$ cat src/rtl/mac_tx_pkt_gen.sv
// mac_tx_pkt_gen: parametrised frame generator for the MAC user transmit interface (clk_user domain).
// Optional build macro PKT_GEN_SEQ_EN: the first 4 payload bytes of each frame carry the run frame index.
module mac_tx_pkt_gen #(
  parameter int DATA_W  = 32,
  parameter int BE_W    = $clog2(DATA_W/8),
  parameter int LEN_W   = 11,
  parameter int MIN_LEN = 64,
  parameter int MAX_LEN = 1514,
  parameter int IFG_CYC = 4
) (
  input  logic              clk_user,
  input  logic              reset_n,
  input  logic              start,
  input  logic              stop,
  input  logic [15:0]       frame_cnt,
  input  logic [1:0]        len_mode,
  input  logic [LEN_W-1:0]  fix_len,
  input  logic              pat_sel,
  input  logic              tx_mac_wa,
  output logic              tx_mac_wr,
  output logic [DATA_W-1:0] tx_mac_data,
  output logic [BE_W-1:0]   tx_mac_be,
  output logic              tx_mac_sop,
  output logic              tx_mac_eop,
  output logic              busy,
  output logic              done,
  output logic [31:0]       frames_sent,
  output logic [31:0]       bytes_sent
);
  localparam int NB = DATA_W / 8;
  localparam int GC_W = IFG_CYC > 1 ? $clog2(IFG_CYC) : 1;
  localparam logic [31:0] SEED = 32'hACE1_2468;
  localparam logic [31:0] RANGE = 32'(MAX_LEN - MIN_LEN + 1);

  typedef enum logic [2:0] {IDLE, LOAD, SEND, GAP, FIN} state_t;

  function automatic logic [31:0] lfsr_step(input logic [31:0] s);
    return {s[30:0], s[31] ^ s[21] ^ s[1] ^ s[0]};
  endfunction

  state_t             state_q, state_d;
  logic [LEN_W-1:0]   len_q, len_d, words_q, words_d, widx_q, widx_d;
  logic [31:0]        lfsr_len_q, lfsr_len_d, lfsr_pat_q, lfsr_pat_d, fidx_q, fidx_d;
  logic               first_q, first_d, stop_q, stop_d;
  logic [GC_W-1:0]    gap_q, gap_d;
  logic               wr_q, wr_d, sop_q, sop_d, eop_q, eop_d, busy_q, busy_d, done_q, done_d;
  logic [DATA_W-1:0]  data_q, data_d;
  logic [BE_W-1:0]    be_q, be_d;
  logic [31:0]        frames_q, frames_d, bytes_q, bytes_d;

  logic [31:0]        raw_len, len_clamp;
  logic [LEN_W-1:0]   len_n, words_n, cur_len, cur_words;
  logic [DATA_W-1:0]  word, pat1;
  logic [31:0]        bk;
  logic [7:0]         bv;
  logic               last, emit;
  logic [32:0]        bsum;

  // Frame length for the next frame (clamped) and the length/word count of the frame being emitted.
  always_comb begin
    raw_len   = len_mode == 2'd2 ? 32'(MIN_LEN) + lfsr_len_q % RANGE :
                (len_mode == 2'd1 && !first_q) ? (32'(len_q) >= 32'(MAX_LEN) ? 32'(MIN_LEN) : 32'(len_q) + 32'd1) :
                32'(fix_len);
    len_clamp = raw_len < 32'(MIN_LEN) ? 32'(MIN_LEN) : raw_len > 32'(MAX_LEN) ? 32'(MAX_LEN) : raw_len;
    len_n     = LEN_W'(len_clamp);
    words_n   = LEN_W'((len_clamp + 32'(NB - 1)) / 32'(NB));
    cur_len   = state_q == LOAD ? len_n : len_q;
    cur_words = state_q == LOAD ? words_n : words_q;
  end

  // Payload word builder: byte 0 in the MSBs, bytes past the frame end forced to zero.
  always_comb begin
    pat1 = '0;
    word = '0;
    bk   = '0;
    bv   = '0;
    for (int i = 0; i < DATA_W; i++) pat1[DATA_W-1-i] = lfsr_pat_q[31 - (i % 32)];
    for (int j = 0; j < NB; j++) begin
      bk = 32'(widx_q) * 32'(NB) + 32'(j);
      bv = pat_sel ? pat1[DATA_W-1-8*j -: 8] : fidx_q[7:0] + bk[7:0];
`ifdef PKT_GEN_SEQ_EN
      bv = bk < 32'd4 ? 8'(fidx_q >> (5'd24 - {bk[1:0], 3'b000})) : bv;
`endif
      bv = bk >= 32'(cur_len) ? 8'h00 : bv;
      word[DATA_W-1-8*j -: 8] = bv;
    end
    last = LEN_W'(widx_q + 1'b1) == cur_words;
    emit = tx_mac_wa && (state_q == LOAD || state_q == SEND);
    bsum = 33'(bytes_q) + 33'(cur_len);
  end

  // Next-state, word emission and statistics.
  always_comb begin
    state_d    = state_q;
    len_d      = len_q;
    words_d    = words_q;
    widx_d     = widx_q;
    lfsr_len_d = lfsr_len_q;
    lfsr_pat_d = lfsr_pat_q;
    fidx_d     = fidx_q;
    first_d    = first_q;
    stop_d     = stop_q | stop;
    gap_d      = gap_q;
    wr_d       = 1'b0;
    data_d     = data_q;
    be_d       = be_q;
    sop_d      = sop_q;
    eop_d      = eop_q;
    frames_d   = frames_q;
    bytes_d    = bytes_q;
    case (state_q)
      IDLE: begin
        stop_d = 1'b0;
        if (start) begin
          state_d  = LOAD;
          first_d  = 1'b1;
          fidx_d   = '0;
          frames_d = '0;
          bytes_d  = '0;
        end
      end
      LOAD: begin
        state_d    = SEND;
        len_d      = len_n;
        words_d    = words_n;
        widx_d     = '0;
        first_d    = 1'b0;
        lfsr_len_d = lfsr_step(lfsr_len_q);
      end
      SEND: ;
      GAP: begin
        gap_d = gap_q + 1'b1;
        if (gap_q == GC_W'(IFG_CYC - 1))
          state_d = (stop_q || stop || (frame_cnt != 16'd0 && frames_q == {16'h0, frame_cnt})) ? FIN : LOAD;
      end
      FIN: begin
        state_d = IDLE;
        stop_d  = 1'b0;
      end
      default: state_d = IDLE;
    endcase
    if (emit) begin
      wr_d       = 1'b1;
      data_d     = word;
      sop_d      = widx_q == '0;
      eop_d      = last;
      be_d       = last ? BE_W'(cur_len % LEN_W'(NB)) : '0;
      lfsr_pat_d = pat_sel ? lfsr_step(lfsr_pat_q) : lfsr_pat_q;
      widx_d     = last ? '0 : LEN_W'(widx_q + 1'b1);
      if (last) begin
        state_d  = GAP;
        gap_d    = '0;
        fidx_d   = fidx_q + 32'd1;
        frames_d = &frames_q ? frames_q : frames_q + 32'd1;
        bytes_d  = bsum[32] ? '1 : bsum[31:0];
      end
    end
    busy_d = state_d == LOAD || state_d == SEND || state_d == GAP;
    done_d = state_d == FIN;
  end

  // State and output registers; reset aborts any frame in flight.
  always_ff @(posedge clk_user or negedge reset_n) begin
    if (!reset_n) begin
      state_q    <= IDLE;
      len_q      <= LEN_W'(MIN_LEN);
      words_q    <= '0;
      widx_q     <= '0;
      lfsr_len_q <= SEED;
      lfsr_pat_q <= SEED;
      fidx_q     <= '0;
      first_q    <= 1'b0;
      stop_q     <= 1'b0;
      gap_q      <= '0;
      wr_q       <= 1'b0;
      data_q     <= '0;
      be_q       <= '0;
      sop_q      <= 1'b0;
      eop_q      <= 1'b0;
      busy_q     <= 1'b0;
      done_q     <= 1'b0;
      frames_q   <= '0;
      bytes_q    <= '0;
    end else begin
      state_q    <= state_d;
      len_q      <= len_d;
      words_q    <= words_d;
      widx_q     <= widx_d;
      lfsr_len_q <= lfsr_len_d;
      lfsr_pat_q <= lfsr_pat_d;
      fidx_q     <= fidx_d;
      first_q    <= first_d;
      stop_q     <= stop_d;
      gap_q      <= gap_d;
      wr_q       <= wr_d;
      data_q     <= data_d;
      be_q       <= be_d;
      sop_q      <= sop_d;
      eop_q      <= eop_d;
      busy_q     <= busy_d;
      done_q     <= done_d;
      frames_q   <= frames_d;
      bytes_q    <= bytes_d;
    end
  end

  assign tx_mac_wr   = wr_q;
  assign tx_mac_data = data_q;
  assign tx_mac_be   = be_q;
  assign tx_mac_sop  = sop_q;
  assign tx_mac_eop  = eop_q;
  assign busy        = busy_q;
  assign done        = done_q;
  assign frames_sent = frames_q;
  assign bytes_sent  = bytes_q;
endmodule
$ cat config.mk
export PLATFORM = ihp-sg13g2
export DESIGN_NAME = mac_tx_pkt_gen
export DESIGN_NICKNAME = d
export VERILOG_FILES = /design/src/rtl/mac_tx_pkt_gen.sv
export SDC_FILE = /design/constraint.sdc
export NUM_CORES = 1
export LEC_CHECK = 0
export BUFFER_PORTS_ARGS = -buffer_cell sg13g2_buf_2
export CORE_AREA = 30 30 245 409
export CTS_BUF_LIST = sg13g2_buf_4 sg13g2_buf_8
export CTS_CLUSTER_DIAMETER = 50
export CTS_CLUSTER_SIZE = 8
export DETAILED_ROUTE_END_ITERATION = 8
export DIE_AREA = 0 0 275 439
export GPL_TIMING_DRIVEN = 0
export PLACE_DENSITY = 0.87
export SLEW_MARGIN = 30
export SYNTH_ARGS = -nofsm -noshare
export SYNTH_HDL_FRONTEND = slang
export SYNTH_SLANG_ARGS = --single-unit
$ cat constraint.sdc
create_clock -name clk_user -period 21.2 [get_ports clk_user]
set_input_delay 2.12 -clock clk_user [delete_from_list [all_inputs] [get_ports clk_user]]
set_output_delay 2.12 -clock clk_user [all_outputs]
set_load 0.1 [all_outputs]
== Word-level counts from Yosys, hierarchy flattened ==
Index checks and enable logic that the tools add are counted.

* Add/subtract/negate cells: 15
* Multiply operators: 0
* Divide/modulo/power cells: 1
* $lt $le $gt $ge: 7
* Eq/ne operators: 15
* Shift operators: 0
* Muxes and demuxes: 46
* Bitwise gates (word level): 7
* Reductions and logical operators: 18

{| class="wikitable"
|+ Operator list
! kind !! number
|-
| two-way mux 32 bit || 15
|-
| adder 32 x 1 -> 32 bit, second input constant || 2
|-
| two-way mux 8 bit || 8
|-
| two-way mux 11 bit || 5
|-
| greater-or-equal comparator 14 x 11 -> 1 bit || 3
|-
| adder 32 x 11 -> 33 bit || 1
|-
| adder 7 x 32 -> 32 bit, first input constant || 1
|-
| adder 8 bit || 4
|-
| equality test 32 x 16 -> 1 bit || 1
|-
| > comparator 32 x 11 -> 1 bit, second input constant || 1
|-
| < comparator 32 x 7 -> 1 bit, second input constant || 1
|-
| modulo 32 x 11 -> 32 bit, second input constant || 1
|-
| AND reduction 32 bit || 1
|-
| adder 13 x 2 -> 14 bit, second input constant || 2
|-
| two-way mux 13 bit || 2
|-
| two-way mux 12 bit || 2
|-
| nonzero test 16 bit || 1
|-
| two-way mux 3 bit || 5
|-
| adder 13 x 1 -> 14 bit, second input constant || 1
|-
| adder 13 x 2 -> 13 bit, second input constant || 1
|-
| greater-or-equal comparator 13 x 11 -> 1 bit || 1
|-
| adder 11 x 1 -> 12 bit, second input constant || 1
|-
| equality test 3 x 2 -> 1 bit, second input constant || 4
|-
| one-hot mux 3 bit (4 select lines) || 1
|-
| 23 further kinds || 44
|}

* Register bits after elaboration: 239
* Bits in latches: 0
* RAM bits: 0
* Bits in read-only memories: 0
* Output and inout port bits: 103
* Logic and storage cells: 128
* Memories: 0

== Longest topological paths before layout ==
Gate-level depths: netlist (run 1).

* Depth in word-level cells: 15
* Mapped depth: 170
* Mapped depth without buffers: 98

== Worst setup path before layout (run 1) ==
Ideal clock, no wire load.

* Path kind: register -> register
* Start: register lfsr_len_q[21]
* End: register frames_q[27] (netlist: frames_sent[27])
* Setup time: 0.118 ns
* Arrival time: 17.318 ns
* Setup slack: 3.764 ns
* Cell stages (with the launch flop): 163
* Period minus slack after synthesis: 17.436 ns
* Cell sequence: dfrbpq_1 -> buf_16 -> or2_2 -> buf_8 -> a221oi_1 -> buf_8 -> mux2_2 -> buf_8 -> a221oi_1 -> a221oi_1 -> buf_4 -> or2_2 -> a221oi_1 -> buf_8 -> a221oi_1 -> buf_4 -> o21ai_1 -> buf_2 -> [127 not listed] -> a21oi_2 -> mux2_1 -> xnor2_1 -> mux2_1 -> a21oi_1 -> nor4_1 -> nand3b_1 -> buf_2 -> or2_2 -> buf_16 -> nor2_2 -> and2_1 -> buf_8 -> and2_2 -> buf_8 -> buf_8 -> nand3_1 -> mux2_1

* Longest elaborated chain between the ends: 11

{| class="wikitable"
|+ Ends and longest elaborated chain
! what !! RTL line !! text
|-
| from (decl) || 43 || <nowiki>logic [31:0] lfsr_len_q, lfsr_len_d, lfsr_pat_q, lfsr_pat_d, fidx_q, fidx_d;</nowiki>
|-
| from (signal assigned) || 189 || <nowiki>lfsr_len_q <= lfsr_len_d;</nowiki>
|-
| modulo 32 x 11 -> 32 bit (*) || 61 || <nowiki>raw_len = len_mode == 2'd2 ? 32'(MIN_LEN) + lfsr_len_q % RANGE :</nowiki>
|-
| adder 7 x 32 -> 32 bit (*) || 61 ||
|-
| two-way mux 32 bit (*) || 61 ||
|-
| > comparator 32 x 11 -> 1 bit || 64 || <nowiki>len_clamp = raw_len < 32'(MIN_LEN) ? 32'(MIN_LEN) : raw_len > 32'(MAX_LEN) ? 32'(MAX_LEN) : raw_len;</nowiki>
|-
| two-way mux 13 bit || 64 ||
|-
| two-way mux 13 bit (*) || 64 ||
|-
| adder 13 x 2 -> 13 bit (*) || 66 || <nowiki>words_n = LEN_W'((len_clamp + 32'(NB - 1)) / 32'(NB));</nowiki>
|-
| two-way mux 11 bit (*) || -- ||
|-
| named net cur_words[6] || 52 || <nowiki>logic [LEN_W-1:0] len_n, words_n, cur_len, cur_words;</nowiki>
|-
| equality test 11 bit (*) || 87 || <nowiki>last = LEN_W'(widx_q + 1'b1) == cur_words;</nowiki>
|-
| two-way mux 32 bit || 150 || <nowiki>if (last) begin</nowiki>
|-
| two-way mux 32 bit || 142 || <nowiki>if (emit) begin</nowiki>
|-
| to (signal assigned) || 202 || <nowiki>frames_q <= frames_d;</nowiki>
|-
| to (decl) || 49 || <nowiki>logic [31:0] frames_q, frames_d, bytes_q, bytes_d;</nowiki>
|}

The timed path passes the listed nets; every way through them passes the cells marked *.
A chain may end at the register's enable or synchronous reset.

== Worst setup path in the final report (run 1) ==
Ends and elaborated chain as after synthesis.

==> metrics.txt, run 1 <==
core area=approximately 80000 um^2; FF-to-FF Start=lfsr_len_q[21]$_DFFE_PN1P_; clock root buffer=buf_8; CP required=21.37 ns; FMAX=roughly 49 MHz; Gate Count Post-Synth=just over 4000; Hold/Removal Path Class=reg2reg; drt first pass iters=5; Hold Path End=tx_mac_data[2]$_DFFE_PN0P_; Slew @ Worst Pin=just over 0.4 ns; global route total overflow=0; initial antenna violation count=0; largest net degree at the start of global routing=9; min Tclk post-route=20.23 ns; Via density=6.98; Seq cells post-synth=about 210; Reg2Reg Setup Slack=between 0.9 and 1 ns; HP Start=tx_mac_data[2]$_DFFE_PN0P_; Setup WS post-layout=0.970 ns; Die ar.=roughly 120000 um^2; Period Utilization, post-route=0.954; DPL Wire Length=104 mm; vias in the first global route=27900; max cap viols=0; Final Setup Violations=0; Worst-Skew Late Latency=a little under 0.3 ns; WL Metal3=about 40 mm; Slew HR=0.836; Syn Area/Cell=around 13 um^2; First DRT Iteration DRCs=3034; CP Max Fanout=8; Multi-input gate area=32300 um^2; Initial Util=0.642; antenna cell count=0; Startpoint Class=flip-flop; final WL=128 mm; max-fanout violation count=0; Well-Tap Cells=0; Hold Crit Depth=2; Clock Path Buffers=3; Fill cells=3978; reg2reg end=frames_sent[27]$_DFFE_PN0P_; CTS H-tree depth=3; syn_nets=~4100; Buf/Inv on CP=91; wire per inst=27.8 um; Worst Setup Path Type=reg2reg; CP arrival=a little over 20 ns; post-synthesis sequential area ratio=0.201; Post-DRT Antenna Nets=0; first-pass GRT wire length=about 190 mm; IO Port Bufs=about 140; share of layout cells above drive strength 1=0.194; Final Hold Fails=0; pins over their slew limit=0; predominant post-synthesis flop cell=dfrbpq_1; routability congestion estimate=roughly 0.54; Synth warnings=1; Post-CTS Hold Fix Bufs=0; crit path capture type=flip-flop; CTS sink cnt=about 210; wl on Metal2=about 67 mm; clock skew=0.0106 ns; Die W=roughly 280 um; CTS tree=built; I/O pins=138; CP peak stage delay=0.29 ns; Die H=around 440 um; Rows=100; TritonCTS Buffers=38; Netlist Area Pre-Place=between 50000 and 60000 um^2; pre-CTS WS=-1.82 ns; CP delay by family, top=buffers and inverters; nets@finish=approximately 4600; Synth cell types=48; Seq. cell area=roughly 10000 um^2; via count=32100; most used cell, CP=buf_8; reg2reg path depth=approximately 190; Crit-path slowest cell=a221oi_1; number of remaining DRC errors=0; DR WL Metal4=about 21 mm; Clock Pin Slew Worst Setup and Hold Paths=roughly 0.030 ns; setup_tns=0 ns; Synth-to-Final Area Change=10.3%; gr usage total=0.133; status=finished, final reports clean
[flip-flops by register name, indices dropped and copies added, names as in the netlist, 2 cells and up]
signal	flops
bytes_sent	32
fidx_q	8
frames_sent	32
gap_q	2
len_q	11
lfsr_len_q	32
lfsr_pat_q	32
state_q	2
tx_mac_be	2
tx_mac_data	32
widx_q	11
words_q	11
[cell usage in the layout (no fill, tap or decap), types with 136 or more instances in the layout]
cell type	n
a21oi_1	278
a221oi_1	136
buf_1	491
buf_2	233
buf_4	179
buf_8	198
dfrbpq_1	213
inv_1	158
nand2_1	416
nand3_1	179
nor2_1	303
o21ai_1	427
xnor2_1	186
[area by class of cell]
type	count	area share
plain buffers	586	0.145
clock inverters	4	0.000758
repair buffers	486	0.0729
clock buffers	42	0.0172
inverters	181	0.0186
multi-input cells	3087	0.563
flip-flops and latches	214	0.183
[kinds of logic after synthesis]
logic type | after synthesis | share of synthesized area
DFF | 214 | 0.201
muxes | 127 | 0.0457
buffers and inverters | 771 | 0.180
xor gates and xnor gates | 239 | 0.0667
and+or+nand+nor | 1649 | 0.289
AOI/OAI and AO/OA | 1072 | 0.217
[what timing repair did]
item	CTS	global route
gates resized for setup	33	90
setup buffers	17	119
hold endpoints to repair	0	0
pin swaps	19	90
endpoints found under the setup margin	122	122
[per-layer routing]
layer	track usage	share of wire	vias up
Metal4	0.0384	0.17	24
Metal5	0	0.00044	-
Metal2	0.386	0.52	14600
Metal1	-	-	15100
Metal3	0.141	0.31	2334
[worst reg2reg max path: cells and delay by family, from the launching register on]
kind | cells | stage delay [ns]
buffers and inverters | 91 | 8.92
AO/OA/AOI/OAI | 51 | 6.08
AND/OR/NAND/NOR | 36 | 3.67
XOR/XNOR | 2 | 0.26
multiplexers | 6 | 0.99
flip-flops | 1 | 0.20
[worst max-delay path by stage]
stage	to	start	slack, ns	cells past startpoint
6_report	frames_sent[27]$_DFFE_PN0P_	lfsr_len_q[21]$_DFFE_PN1P_	0.97	186
5_1_grt	frames_sent[27]$_DFFE_PN0P_	lfsr_len_q[21]$_DFFE_PN1P_	-0.18	187
4_1_cts	frames_sent[27]$_DFFE_PN0P_	lfsr_len_q[21]$_DFFE_PN1P_	0.01	178
3_5_place_dp	frames_sent[27]$_DFFE_PN0P_	lfsr_len_q[23]$_DFFE_PN1P_	-1.82	182
3_3_place_gp	frames_sent[27]$_DFFE_PN0P_	lfsr_len_q[21]$_DFFE_PN1P_	1.88	161
2_1_floorplan	frames_sent[27]$_DFFE_PN0P_	lfsr_len_q[21]$_DFFE_PN1P_	3.76	162
[per-stage QoR]
stage,std cells,hold WS [ns],utilization,instance area (um^2)
6_report,4600,0.290,0.708,57400
2_1_floorplan,4072,0.261,-,52000
3_5_place_dp,4422,0.281,0.676,54800
3_3_place_gp,4208,0.272,0.657,53300
4_1_cts,4485,0.288,0.692,56100
5_1_grt,4600,0.298,0.708,57400
[cells in the mapped netlist (4+ instances only)]
cell        n  area, um^2
or2_2      10         109
nor2_1    309        2240
or2_1      33         299
nand2_1   418        3030
nor3_1    102         925
nor2_2     23         250
buf_8     138        3260
and4_1     21         305
buf_16     12         544
a21oi_1   288        2610
inv_4      11         120
a22oi_1    51         553
a21oi_2    47         682
nor4_2     15         327
inv_2      12        87.1
and2_1    110         998
dfrbpq_1  214       10500
nand2b_1   81         735
buf_1     209        1520
a221oi_1  136        1970
and3_2      4        50.8
a21o_2      8         116
nor2b_1    44         399
nand3b_1   30         381
or4_1      16         232
o21ai_1   427        3870
mux2_1    105        1910
xnor2_1   186        2700
nor4_1     47         512
xor2_1     53         769
nand4_1    55         599
nor2b_2     6        76.2
and2_2      6        65.3
or3_1      30         381
nand3_1   179        1620
buf_2      64         581
inv_1     158         860
or3_2       5        72.6
mux2_2     20         399
buf_4     166        2410
nand2b_2   12         174
nand2_2    23         250
nor3_2     32         523
and3_1     36         457
a21o_1    115        1460
Power of run 1 is not shown: default switching activity piles up to over one toggle a cycle in this logic, so the estimate is an artifact.
==> inputs of run 2 (changes only) <==
Clock period 21.2 ns to 23.5 ns, I/O delays scaled along.
==> metrics.txt, run 2 (synthesis gave the netlist of run 1 again) <==
status=finished, final reports clean; Hold Path End=tx_mac_data[2]$_DFFE_PN0P_; min Tclk post-route=between 20 and 25 ns; Clock Path Buffers=3; Period Utilization, post-route=0.938; Buf/Inv on CP=87; clock skew=~0.011 ns; max cap viols=0; reg2reg end=frames_sent[27]$_DFFE_PN0P_; initial antenna violation count=0; gr usage total=0.133; CTS H-tree depth=3; Worst-Skew Late Latency=0.29 ns; most used cell, CP=buf_8; number of remaining DRC errors=0; global route total overflow=0; nets@finish=approximately 4500; unrepaired setup endpoints after global routing=false; Clock Pin Slew Worst Setup and Hold Paths=~0.030 ns; WL Metal3=~40 mm; Startpoint Class=flip-flop; DPL Wire Length=104 mm; post-route cell area=56000 um^2; TritonCTS Buffers=38; routability congestion estimate=around 0.54; Die H=439 um; reg2reg path depth=approximately 180; Via density=between 7 and 8; final WL=125 mm; Post-DRT Antenna Nets=0; CP Depth=~180; Non-Filler Instances=approximately 4500; vias in the first global route=between 20000 and 30000; HP Start=tx_mac_data[2]$_DFFE_PN0P_; top sig layer=Metal5; Synth-to-Final Area Change=7.54%; Worst setup startpoint=lfsr_len_q[23]$_DFFE_PN1P_; crit path capture type=flip-flop; Rows=100; Area after DPL=54800 um^2; most frequent cells in the layout=o21ai_1 (427), nand2_1 (418), buf_1 (413); Well-Tap Cells=0; Crit-path slowest cell=a221oi_1; First DRT Iteration DRCs=around 3000; Hold/Removal Path Class=reg2reg; drt first pass iters=5; Fill cells=4113; via count=31500; placed insts=approximately 4400; CP required=around 24 ns; Slew HR=0.839; wl on Metal2=approximately 66 mm; share of layout cells above drive strength 1=0.183; Hold Crit Depth=2; CP delay by family, top=buffers and inverters; pins over their slew limit=0; wire per inst=about 28 um; FF-to-FF Start=lfsr_len_q[23]$_DFFE_PN1P_; FMAX=between 40 and 50 MHz; CTS tree=built; Multi-input gate area=32200 um^2; first-pass GRT wire length=192 mm; Seq. cell area=roughly 10000 um^2; largest net degree at the start of global routing=9; DR WL Metal4=20.4 mm; Final Setup Violations=0; Worst Setup Path Type=reg2reg; max-fanout violation count=0; IO Port Bufs=136; Die ar.=approximately 120000 um^2; setup_tns=0 ns; I/O pins=about 140; CP Max Fanout=8; Reg2Reg Setup Slack=~1.5 ns; antenna cell count=0; Final Hold Fails=0; core area=81100 um^2; Initial Util=0.642; Hold WS=~0.29 ns; Die W=275 um; most common cell after layout, fill and taps aside=o21ai_1; CP arrival=approximately 22 ns; Slew @ Worst Pin=~0.40 ns; CTS sink cnt=between 200 and 250; clock root buffer=buf_8; CP peak stage delay=0.27 ns
[run 2: cell count changes in the layout (fill, tap and decap cells not counted), sizes merged]
| cell | before | now |
|---|---|---|
| buf | 1113 | 989 |
[run 2: area by class of cell]
type | count | share of cell area
multi-input combinational | 3087 | 0.575
sequential | 214 | 0.187
buffer | 590 | 0.149
timing repair buffer | 358 | 0.0514
inverter | 181 | 0.0191
clock buffer | 42 | 0.0177
clock inverter | 4 | 0.000778
[run 2: timing repair]
action,CTS,global route
setup buffers,0,8
hold buffers,0,0
resized for setup,0,17
endpoints found under the setup margin,0,120
endpoints found under the hold margin,0,0
[run 2: per-stage QoR]
step	util	worst slack [ns]
6_report	0.690	1.46
5_1_grt	0.690	0.00295
4_1_cts	0.689	0.354
3_5_place_dp	0.676	0.477
3_3_place_gp	0.657	4.18
2_1_floorplan	-	6.06
[run 2: tightest hold or removal path, delay by kind of cell, from the launching register on]
family | cells | cell delay (ns)
AND/OR/NAND/NOR | 1 | 0.04
flip-flops | 1 | 0.18
AO/OA/AOI/OAI | 1 | 0.04
[run 2: how the worst max path moves through the flow]
stage,to
CTS,frames_sent[27]$_DFFE_PN0P_
global placement,frames_sent[27]$_DFFE_PN0P_
finish,frames_sent[27]$_DFFE_PN0P_
floorplan,frames_sent[27]$_DFFE_PN0P_
global route,frames_sent[27]$_DFFE_PN0P_
detailed placement,frames_sent[27]$_DFFE_PN0P_
[run 2: metal layers]
metal | track usage | vias up
Metal5 | 0 | -
Metal4 | 0.0380 | 24
Metal3 | 0.140 | 2286
Metal2 | 0.385 | 14300
Metal1 | - | 14900
Power of run 2 is left out for the same reason.
